==> src/rtl/audio_capture_writer.sv <==
// I2S ADC capture into on-chip memory: one {left,right} 32-bit word per stereo frame, one-shot or ring.
// Optional peak-level tracker enabled with `define AUDIO_PEAK_EN.
//
// state     | meaning
// S_IDLE    | waiting for start
// S_SYNC    | armed, waiting for LRCK high->low (start of a left channel)
// S_CAPTURE | writing each completed frame to memory
// S_DONE    | one-shot buffer full; done pulses for this cycle
module audio_capture_writer #(
    parameter int SAMPLE_BITS = 16,
    parameter int ADDR_W      = 17,
    parameter int BASE_ADDR   = 0,
    parameter int BUF_WORDS   = 1024
) (
    input  logic              clk_clk,
    input  logic              reset_reset,
    input  logic              audio_ADCDAT,
    input  logic              audio_ADCLRCK,
    input  logic              audio_BCLK,
    input  logic              start,
    input  logic              continuous,
    input  logic              stop,
    output logic              busy,
    output logic              done,
    output logic [ADDR_W-1:0] wr_ptr,
    output logic [ADDR_W-1:0] mem_address,
    output logic              mem_chipselect,
    output logic              mem_clken,
    output logic              mem_write,
    output logic [31:0]       mem_writedata,
    output logic [3:0]        mem_byteenable
`ifdef AUDIO_PEAK_EN
    ,
    output logic [15:0]       peak_level
`endif
);

    typedef enum logic [1:0] {S_IDLE, S_SYNC, S_CAPTURE, S_DONE} state_t;

    localparam logic [ADDR_W-1:0] LAST_PTR = ADDR_W'(BUF_WORDS - 1);
    localparam logic [ADDR_W-1:0] BASE     = ADDR_W'(BASE_ADDR);
    localparam logic [4:0]        NBITS    = 5'(SAMPLE_BITS);

    state_t            state_q, state_d;
    logic [1:0]        dat_s_q, lrck_s_q;
    logic [2:0]        bclk_s_q;
    logic              lrck_prev_q, lrck_prev_d;
    logic [4:0]        bit_cnt_q, bit_cnt_d;
    logic [15:0]       left_q, left_d, right_q, right_d;
    logic              left_done_q, left_done_d;
    logic              ring_q, ring_d;
    logic [ADDR_W-1:0] wr_ptr_q, wr_ptr_d;
    logic [ADDR_W-1:0] addr_q;
    logic [31:0]       wdata_q;
    logic              write_q, write_d;
    logic              bclk_rise, lrck, sdat, lrck_fall, word_ready, start_acc;
    logic [3:0]        bit_idx;

    always_comb begin
        bclk_rise   = bclk_s_q[1] & ~bclk_s_q[2];
        lrck        = lrck_s_q[1];
        sdat        = dat_s_q[1];
        lrck_fall   = bclk_rise & lrck_prev_q & ~lrck;
        bit_idx     = 4'(5'd15 - bit_cnt_q);
        lrck_prev_d = lrck_prev_q;
        bit_cnt_d   = bit_cnt_q;
        left_d      = left_q;
        right_d     = right_q;
        left_done_d = left_done_q;
        word_ready  = 1'b0;
        if (bclk_rise) begin
            if (lrck != lrck_prev_q) begin
                // first bit after an LRCK change is the I2S one-bit delay slot
                lrck_prev_d = lrck;
                bit_cnt_d   = '0;
                if (lrck) begin
                    right_d = '0;
                end else begin
                    left_d      = '0;
                    left_done_d = 1'b0;
                end
            end else if (bit_cnt_q < NBITS) begin
                bit_cnt_d = bit_cnt_q + 5'd1;
                if (lrck) begin
                    right_d[bit_idx] = sdat;
                    if (bit_cnt_q == NBITS - 5'd1 && left_done_q) begin
                        word_ready  = 1'b1;
                        left_done_d = 1'b0;
                    end
                end else begin
                    left_d[bit_idx] = sdat;
                    if (bit_cnt_q == NBITS - 5'd1) left_done_d = 1'b1;
                end
            end
        end
    end

    always_comb begin
        start_acc = (state_q == S_IDLE || state_q == S_DONE) && start && !stop;
        write_d   = word_ready && (state_q == S_CAPTURE) && !stop;
        ring_d    = start_acc ? continuous : ring_q;
        wr_ptr_d  = wr_ptr_q;
        if (start_acc)
            wr_ptr_d = '0;
        else if (write_q)
            wr_ptr_d = (wr_ptr_q == LAST_PTR) ? '0 : wr_ptr_q + 1'b1;
    end

    // FSM: state register
    always_ff @(posedge clk_clk) begin
        if (reset_reset) state_q <= S_IDLE;
        else             state_q <= state_d;
    end

    // FSM: next state
    always_comb begin
        state_d = state_q;
        case (state_q)
            S_IDLE, S_DONE: state_d = start_acc ? S_SYNC : S_IDLE;
            S_SYNC: begin
                if (stop)           state_d = S_IDLE;
                else if (lrck_fall) state_d = S_CAPTURE;
            end
            S_CAPTURE: begin
                if (stop)                                            state_d = S_IDLE;
                else if (write_q && wr_ptr_q == LAST_PTR && !ring_q) state_d = S_DONE;
            end
            default: state_d = S_IDLE;
        endcase
    end

    // FSM: outputs
    always_comb begin
        busy = (state_q == S_SYNC) || (state_q == S_CAPTURE);
        done = (state_q == S_DONE);
    end

    always_ff @(posedge clk_clk) begin
        if (reset_reset) begin
            dat_s_q     <= '0;
            lrck_s_q    <= '0;
            bclk_s_q    <= '0;
            lrck_prev_q <= 1'b0;
            bit_cnt_q   <= '0;
            left_q      <= '0;
            right_q     <= '0;
            left_done_q <= 1'b0;
            ring_q      <= 1'b0;
            wr_ptr_q    <= '0;
            addr_q      <= '0;
            wdata_q     <= '0;
            write_q     <= 1'b0;
        end else begin
            dat_s_q     <= {dat_s_q[0], audio_ADCDAT};
            lrck_s_q    <= {lrck_s_q[0], audio_ADCLRCK};
            bclk_s_q    <= {bclk_s_q[1:0], audio_BCLK};
            lrck_prev_q <= lrck_prev_d;
            bit_cnt_q   <= bit_cnt_d;
            left_q      <= left_d;
            right_q     <= right_d;
            left_done_q <= left_done_d;
            ring_q      <= ring_d;
            wr_ptr_q    <= wr_ptr_d;
            write_q     <= write_d;
            if (write_d) begin
                addr_q  <= BASE + wr_ptr_q;
                wdata_q <= {left_q, right_d};
            end
        end
    end

    assign wr_ptr         = wr_ptr_q;
    assign mem_address    = addr_q;
    assign mem_writedata  = wdata_q;
    assign mem_chipselect = write_q;
    assign mem_clken      = write_q;
    assign mem_write      = write_q;
    assign mem_byteenable = {4{write_q}};

`ifdef AUDIO_PEAK_EN
    logic [15:0] peak_q, peak_d, abs_l, abs_r;

    function automatic logic [15:0] abs16(input logic [15:0] x);
        if (x == 16'h8000) return 16'h7FFF;
        else if (x[15])    return 16'(~x + 16'd1);
        else               return x;
    endfunction

    always_comb begin
        abs_l  = abs16(wdata_q[31:16]);
        abs_r  = abs16(wdata_q[15:0]);
        peak_d = peak_q;
        if (start_acc) begin
            peak_d = '0;
        end else if (write_q) begin
            if (abs_l > peak_d) peak_d = abs_l;
            if (abs_r > peak_d) peak_d = abs_r;
        end
    end

    always_ff @(posedge clk_clk) begin
        if (reset_reset) peak_q <= '0;
        else             peak_q <= peak_d;
    end

    assign peak_level = peak_q;
`endif

endmodule
==> config.mk <==
export PLATFORM = asap7
export DESIGN_NAME = audio_capture_writer
export DESIGN_NICKNAME = d
export VERILOG_FILES = /design/src/rtl/audio_capture_writer.sv
export SDC_FILE = /design/constraint.sdc
export NUM_CORES = 1
export LEC_CHECK = 0
export BUFFER_PORTS_ARGS = -buffer_cell BUFx4_ASAP7_75t_R
export CAP_MARGIN = 10
export CORE_UTILIZATION = 25
export CORNER = BC
export CTS_CLUSTER_SIZE = 10
export DETAILED_ROUTE_END_ITERATION = 8
export PLACE_DENSITY = 0.47
export SETUP_SLACK_MARGIN = 2.0
export SYNTH_ARGS = -nofsm -noshare
export SYNTH_HDL_FRONTEND = slang
export SYNTH_SLANG_ARGS = --single-unit
export TNS_END_PERCENT = 20
==> constraint.sdc <==
# times in ps, capacitances in fF
create_clock -name clk_clk -period 470 [get_ports clk_clk]
set_clock_uncertainty 10 [all_clocks]
set_input_delay 47 -clock clk_clk [delete_from_list [all_inputs] [get_ports clk_clk]]
set_output_delay 47 -clock clk_clk [all_outputs]
set_load 1 [all_outputs]
==> impl_metrics.json, run 1 <==
{
  "finalHoldViolations": 0,
  "dp.final_hpwl_mm": 1.14,
  "firstDrtPassIters": 4,
  "clk_pin_slew_ps": 11,
  "layout_common_cells": "DFFHQNx1, INVx1, BUFx4, AO21x1, NAND2x1",
  "ys_dominant_reg_cell": "DFFHQNx1",
  "hold_path_class": "in2reg",
  "postPlaceCellArea_sq_um": 85.3,
  "rsz0062_at_grt": "false",
  "worst_path_max_delay_cell": "OR5x2",
  "relSlewSlack_pct": 57.0,
  "outcome": "completed",
  "vias": 5269,
  "tritoncts": "done",
  "ys_top_cells_by_area": "DFFHQNx1, AOI21x1, AO21x1, NAND2x1, INVx1",
  "cts_htree_levels": 4,
  "syn_inst": 607,
  "drc": 0,
  "final_util_pct": 30.8,
  "dp.cells": 777,
  "slowest_delay_ps": 76,
  "synth_top_area_share_pct": 44.2,
  "synth_fp_nets": 615,
  "setup_viol": 0,
  "pre_cts_ws_ps": 126,
  "ant_nets": 0,
  "cp-start-kind": "register",
  "ctsHoldBuffers": 7,
  "avgSynthCellArea_sq_um": 0.126,
  "drt_iter0_drc": 117,
  "fmax_mhz": 2910,
  "stdcell_count": 817,
  "ys.warnings.count": 1,
  "async_flop_share_pct": 0,
  "fp.dieH_microns": 19.5,
  "grt_overflow": 0,
  "multi_input_area_sq_um": 34.6,
  "path_cells": "OR4x2, OR4x2, OR5x2, BUFx3, NAND2x1, OA211x2",
  "drive_above_1_share_pct": 30.0,
  "coreArea_sq_um": 301,
  "grt_use_total_pct": 5.23,
  "ys_seq_area_share_pct": 44.2,
  "fillers": 1383,
  "cts_setup_buffers": 0,
  "total_power_mw": 0.983,
  "grt_start_max_net_pins": 61,
  "nets": 684,
  "grt_pass1_vias": 5066,
  "grt_pass1_wl_mm": 2.55,
  "cts_made_buffers": 17,
  "worst_pin_slew_ps": 138,
  "syn_area_sq_um": 76.5,
  "syn2layout_area_growth_pct": 21.1,
  "fin_crit_ps": 344,
  "timing.hold.ws_ps": 8.61,
  "drt-m2-wl_microns": 721,
  "wl_m4_microns": 73,
  "synth_largest_area_cell": "DFFHQNx1",
  "drt-vias-per-instance": 6.45,
  "wirelength_mm": 1.60,
  "ios": 83,
  "p_per_area_nw_per_um2": 10600,
  "end_kind": "register",
  "cap_viol_max_count": 0,
  "clock_latency_ps": 63,
  "start_util_pct": 25.4,
  "wl_per_cell_microns": 1.96,
  "synth_seq_cells": 116,
  "arrival_ps": 387,
  "worst-path-max-fanout": 29,
  "cp_data_required_time_ps": 513,
  "finish.instance_area_sq_um": 92.7,
  "clock-root-buffer": "BUFx4",
  "dr_wl_m3_microns": 743,
  "ir_drop_v": 0.00273,
  "finalCritPeriodShare_pct": 73.2,
  "die_w_microns": 19.5,
  "die_area_sq_um": 380,
  "clockBufferDepth": 2,
  "std_cell_rows": 64,
  "clock-sinks": 116,
  "p_leak_nw": 60.7,
  "gp_congestion": 0.524,
  "yosysUniqueCellTypes": 30,
  "fin_ws_ps": 126,
  "ctsResizeCount": 0,
  "num_antenna_cells": 0,
  "cpMostUsedCell": "OR4x2",
  "ff_latch_area_sq_um": 33.8,
  "drv_slew": 0,
  "final_common_cell": "DFFHQNx1",
  "fin_tns_setup_ps": 0,
  "port_buffers": 82,
  "path_class": "reg2reg"
}
-- power breakdown --
group          switching (mW)  internal, mW
clock network           0.174         0.398
registers             0.00292         0.375
logic                  0.0212        0.0120
total                   0.198         0.786
-- worst paths after layout --
check | depth (start not counted) | to | slack (ps) | start
worst max register to register | 6 | mem_address[5]$_SDFFE_PP0P_ | 126 | bit_cnt_q[2]$_SDFFE_PP0P_
worst max-delay path | 6 | mem_address[5]$_SDFFE_PP0P_ | 126 | bit_cnt_q[2]$_SDFFE_PP0P_
worst min register to register | 1 | bclk_s_q[1]$_SDFF_PP0_ | 20 | bclk_s_q[0]$_SDFF_PP0_
worst min-delay path | 4 | state_q[1]$_SDFFE_PP0P_ | 9 | stop
-- cells in the mapped netlist (2+ instances only) --
cell      number
BUFx2         33
NOR2x1        19
OR3x1         31
AND2x2        11
AO221x1        2
OA21x2         4
OR2x2         15
INVx1        102
OAI21x1       10
AO21x1        57
OR4x1         18
AOI21x1       47
AND4x1         4
BUFx6f         7
AND5x1         2
XOR2x2         2
AND3x1        13
NAND2x1       56
OA22x2         2
OR4x2          3
DFFHQNx1     116
BUFx3          3
OA211x2       38
XNOR2x2        3
OR5x1          4
-- critical path, delay by kind of cell (launching register included) --
family	cells	cell delay, ps
DFF	1	67
and+or+nand+nor	4	179
buffers and inverters	1	44
AOI/OAI and AO/OA	1	21
-- area by class of cell --
class / instances / area share, %
multi-input cells: 346 / 37.3
flip-flops and latches: 116 / 36.5
well taps: 128 / 4.03
repair buffers: 93 / 10.0
inverters: 102 / 4.81
clock buffers: 27 / 6.95
clock inverters: 5 / 0.440
-- metal layers --
metal / GRT usage (%) / part of all wire [%]
M4: 1.65 / 4.6
M7: 0 / 0
M2: 12.3 / 45
M3: 9.65 / 46
M6: 0 / 0
M5: 1.98 / 3.7
-- kinds of logic after synthesis --
family / Yosys count / synth area share (%)
AND/OR/NAND/NOR: 178 / 21.2
AO/OA/AOI/OAI: 163 / 22.9
buffers and inverters: 145 / 10.6
flip-flops: 116 / 44.2
XOR/XNOR: 5 / 1.05
-- flip-flops by register name, summed over array words and instances (netlist names), 2 cells and up --
register and count:
dat_s_q 2, state_q 2, wr_ptr 17, lrck_s_q 2, right_q 16, mem_writedata 32, bclk_s_q 3, bit_cnt_q 5
left_q 16, mem_address 17
Power figures use the tool's default switching activity.
==> inputs of run 2 (changes only) <==
--- a/config.mk
+++ b/config.mk
@@ -5,6 +5,7 @@
 export SDC_FILE = /design/constraint.sdc
 export NUM_CORES = 1
 export LEC_CHECK = 0
+export ABC_AREA = 1
 export BUFFER_PORTS_ARGS = -buffer_cell BUFx4_ASAP7_75t_R
 export CAP_MARGIN = 10
 export CORE_UTILIZATION = 25
==> constraint.sdc (replaced) <==
# times in ps, capacitances in fF
create_clock -name clk_clk -period 320 [get_ports clk_clk]
set_clock_uncertainty 10 [all_clocks]
set_input_delay 32 -clock clk_clk [delete_from_list [all_inputs] [get_ports clk_clk]]
set_output_delay 32 -clock clk_clk [all_outputs]
set_load 1 [all_outputs]
==> run 2 against run 1 <==
Cell count rose by 7.2%. Synthesized area rose by 5.7%. Die area is 5.1% higher. Sequential cell count unchanged. Non-clock buffer count is 13 higher. Worst hold slack lost 5.2 ps. Global-route usage up 0.18 points. Sequential share of layout area down 1.7 points. Via count rose by 2.1%. Register-to-register slack worse by 68 ps. Clock power grew 12%. Fmax grew 31%. Largest power group unchanged.
==> impl_metrics.json, run 2 <==
{
  "dp.final_hpwl_mm": 1.24,
  "syn2layout_area_growth_pct": 20.4,
  "cts_setup_buffers": 0,
  "p_int_mw": 0.971,
  "grt_use_total_pct": 5.40,
  "p_leak_nw": 64.4,
  "pre_cts_ws_ps": 61.8,
  "coreArea_sq_um": 319,
  "ys_top_cells_by_area": "DFFHQNx1, AOI21x1, OA21x2, NOR2x1, AO21x1",
  "hold_path_class": "in2reg",
  "stdcell_count": 876,
  "start_util_pct": 25.3,
  "end_kind": "register",
  "synth_top_area_share_pct": 41.8,
  "worst-path-max-fanout": 49,
  "syn_area_sq_um": 80.9,
  "port_buffers": 82,
  "arrival_ps": 304,
  "syn_inst": 640,
  "synth_largest_area_cell": "DFFHQNx1",
  "synthSimpleGateAreaFrac_pct": 20.4,
  "p_clk_share_pct": 51.0,
  "drive_above_1_share_pct": 34.9,
  "drc": 0,
  "wirelength_mm": 1.72,
  "fin_crit_ps": 262,
  "r2r-start": "bit_cnt_q[0]$_SDFFE_PP0P_",
  "yosys-top-cells-count": "DFFHQNx1, INVx1, AOI21x1",
  "path_class": "reg2reg",
  "power_frac_seq_pct": 44.4,
  "clock-sinks": 116,
  "layout_common_cells": "DFFHQNx1, INVx1, AOI21x1, BUFx4, OA21x2",
  "fin_tns_setup_ps": 0,
  "final_common_cell": "DFFHQNx1",
  "yosysUniqueCellTypes": 30,
  "fin_ws_ps": 57.9,
  "synth_comb_area_leader": "compound AO/OA/AOI/OAI gates",
  "gp_congestion": 0.515,
  "tritoncts": "done",
  "r2r_end": "mem_writedata[22]$_SDFFE_PP0P_",
  "async_flop_share_pct": 0,
  "die_area_sq_um": 400,
  "p_per_area_nw_per_um2": 12800,
  "drt-vias-per-instance": 6.14,
  "avgSynthCellArea_sq_um": 0.126,
  "p_sw_share_pct": 22.3,
  "fillers": 1506,
  "clk_pin_slew_ps": 10,
  "min_path_cells": 4,
  "synth_most_common_cell": "DFFHQNx1",
  "cts_htree_levels": 4,
  "grt_start_max_net_pins": 50,
  "outcome": "completed",
  "fmax_mhz": 3820,
  "wl_per_cell_microns": 1.96,
  "combPwrFrac_pct": 4.6,
  "die_w_microns": 20.0,
  "synth_seq_cells": 116,
  "rsz0062_at_grt": "false",
  "cap_viol_max_count": 0,
  "fp.dieH_microns": 20.0,
  "postPlaceCellArea_sq_um": 91.2,
  "setup_viol": 0,
  "finish.instance_area_sq_um": 97.4,
  "synth_xor_area_share_pct": 0.991,
  "clock_latency_ps": 63,
  "drt_iter0_drc": 77,
  "crit_path_end": "mem_writedata[22]$_SDFFE_PP0P_",
  "clockBufferDepth": 2,
  "synth_adder_area_share_pct": 0,
  "num_antenna_cells": 0,
  "grt_pass1_vias": 5189,
  "p_switching_mw": 0.278,
  "firstDrtPassIters": 2,
  "timing.hold.ws_ps": 3.41,
  "cp-start-kind": "register",
  "finalCritPeriodShare_pct": 81.9,
  "nets": 739,
  "largest_reg_flops": 32,
  "relSlewSlack_pct": 65.0,
  "grt_pass1_wl_mm": 2.76,
  "cts_made_buffers": 17,
  "ios": 83,
  "grt_overflow": 0,
  "finalHoldViolations": 0,
  "ys.warnings.count": 1,
  "ant_nets": 0,
  "ir_drop_v": 0.00387,
  "synth_compound_gate_area_share_pct": 28.0,
  "cp_data_required_time_ps": 362,
  "drv_slew": 0,
  "r2r_slack_ps": 58,
  "rr_worst_depth": 8,
  "ys_seq_area_share_pct": 41.8,
  "synth_fp_nets": 648,
  "startpoint": "bit_cnt_q[0]$_SDFFE_PP0P_",
  "clock-root-buffer": "BUFx4",
  "ys_dominant_reg_cell": "DFFHQNx1",
  "std_cell_rows": 66,
  "worst_pin_slew_ps": 112,
  "dp.cells": 829,
  "vias": 5381
}
==> run 2: cell types whose count changed after synthesis, moves of 12 or more <==
cell	before	now
OA21x2	4	60
AOI21x1	47	83
NOR2x1	19	55
OA211x2	38	4
OR3x1	31	3
NAND2x1	56	29
AND2x2	11	37
AND3x1	13	30
OR4x1	18	2
OR2x2	15	0
INVx1	102	90
==> run 2: through the flow <==
stage,util (%),power [mW]
finish,30.5,1.25
global placement,28.6,0.625
detailed placement,28.6,0.625
global route,30.5,1.28
floorplan,-,0.616
CTS,30.4,1.26
==> run 2: per-layer routing <==
metal  wire length (microns)  up-vias  global-route usage (%)  part of all wire, %
M7                         0        -                       0                    0
M6                         0        0                       0                    0
M5                        47        0                    1.57                  2.7
M4                        83       61                    1.88                  4.8
M3                       818      170                    10.7                   48
M2                       769     2900                    12.1                   45
M1                         -     2250                       -                    -
==> run 2: power groups by stage <==
stage                     combinational [mW]  sequential (mW)  clock, mW
after floorplan                       0.0459            0.570          0
after global placement                0.0543            0.571          0
after detailed placement              0.0541            0.571          0
after CTS                             0.0576            0.554      0.649
after global routing                  0.0605            0.554      0.667
final                                 0.0573            0.554      0.638
==> run 2: worst min path at each step <==
| stage | start | to | slack, ps |
|---|---|---|---|
| floorplan | bclk_s_q[0]$_SDFF_PP0_ | bclk_s_q[1]$_SDFF_PP0_ | 23 |
| global placement | lrck_s_q[0]$_SDFF_PP0_ | lrck_s_q[1]$_SDFF_PP0_ | 24 |
| detailed placement | bclk_s_q[0]$_SDFF_PP0_ | bclk_s_q[1]$_SDFF_PP0_ | 23 |
| CTS | audio_ADCDAT | dat_s_q[0]$_SDFF_PP0_ | 0.4 |
| global route | start | state_q[0]$_SDFFE_PP0P_ | 0.7 |
| finish | start | state_q[0]$_SDFFE_PP0P_ | 3 |
==> run 2: final cells by class <==
cell class / count / area (sq um) / area share [%]
Multi-Input combinational cell: 394 / 39.9 / 41.0
Sequential cell: 116 / 33.8 / 34.7
Timing Repair Buffer: 106 / 10.4 / 10.6
Clock buffer: 26 / 4.59 / 4.72
Inverter: 96 / 4.32 / 4.43
Tap cell: 132 / 3.85 / 3.95
Clock inverter: 6 / 0.481 / 0.494
==> run 2: what timing repair did <==
item                                    4_1_cts  5_1_grt
resized for setup                             0        0
hold endpoints to repair                     11        2
hold buffers                                 13        2
endpoints found under the setup margin        0        0
==> run 2: worst max-delay path: stages (launching register included) <==
cell,delay (ps)
DFFHQNx1,50
NOR2x2,24
NAND2x1,23
NOR2x1,16
NAND2x1,19
NOR2x2,14
BUFx6f,22
AO21x1,33
AOI21x1,9
==> run 2: kinds of logic (layout without fill, tap and decap cells) <==
| kind of cell | count (synthesis) | in the layout |
|---|---|---|
| AOI/OAI and AO/OA | 214 | 214 |
| and+or+nand+nor | 175 | 175 |
| buffers and inverters | 130 | 234 |
| DFF | 116 | 116 |
| xor gates and xnor gates | 5 | 5 |
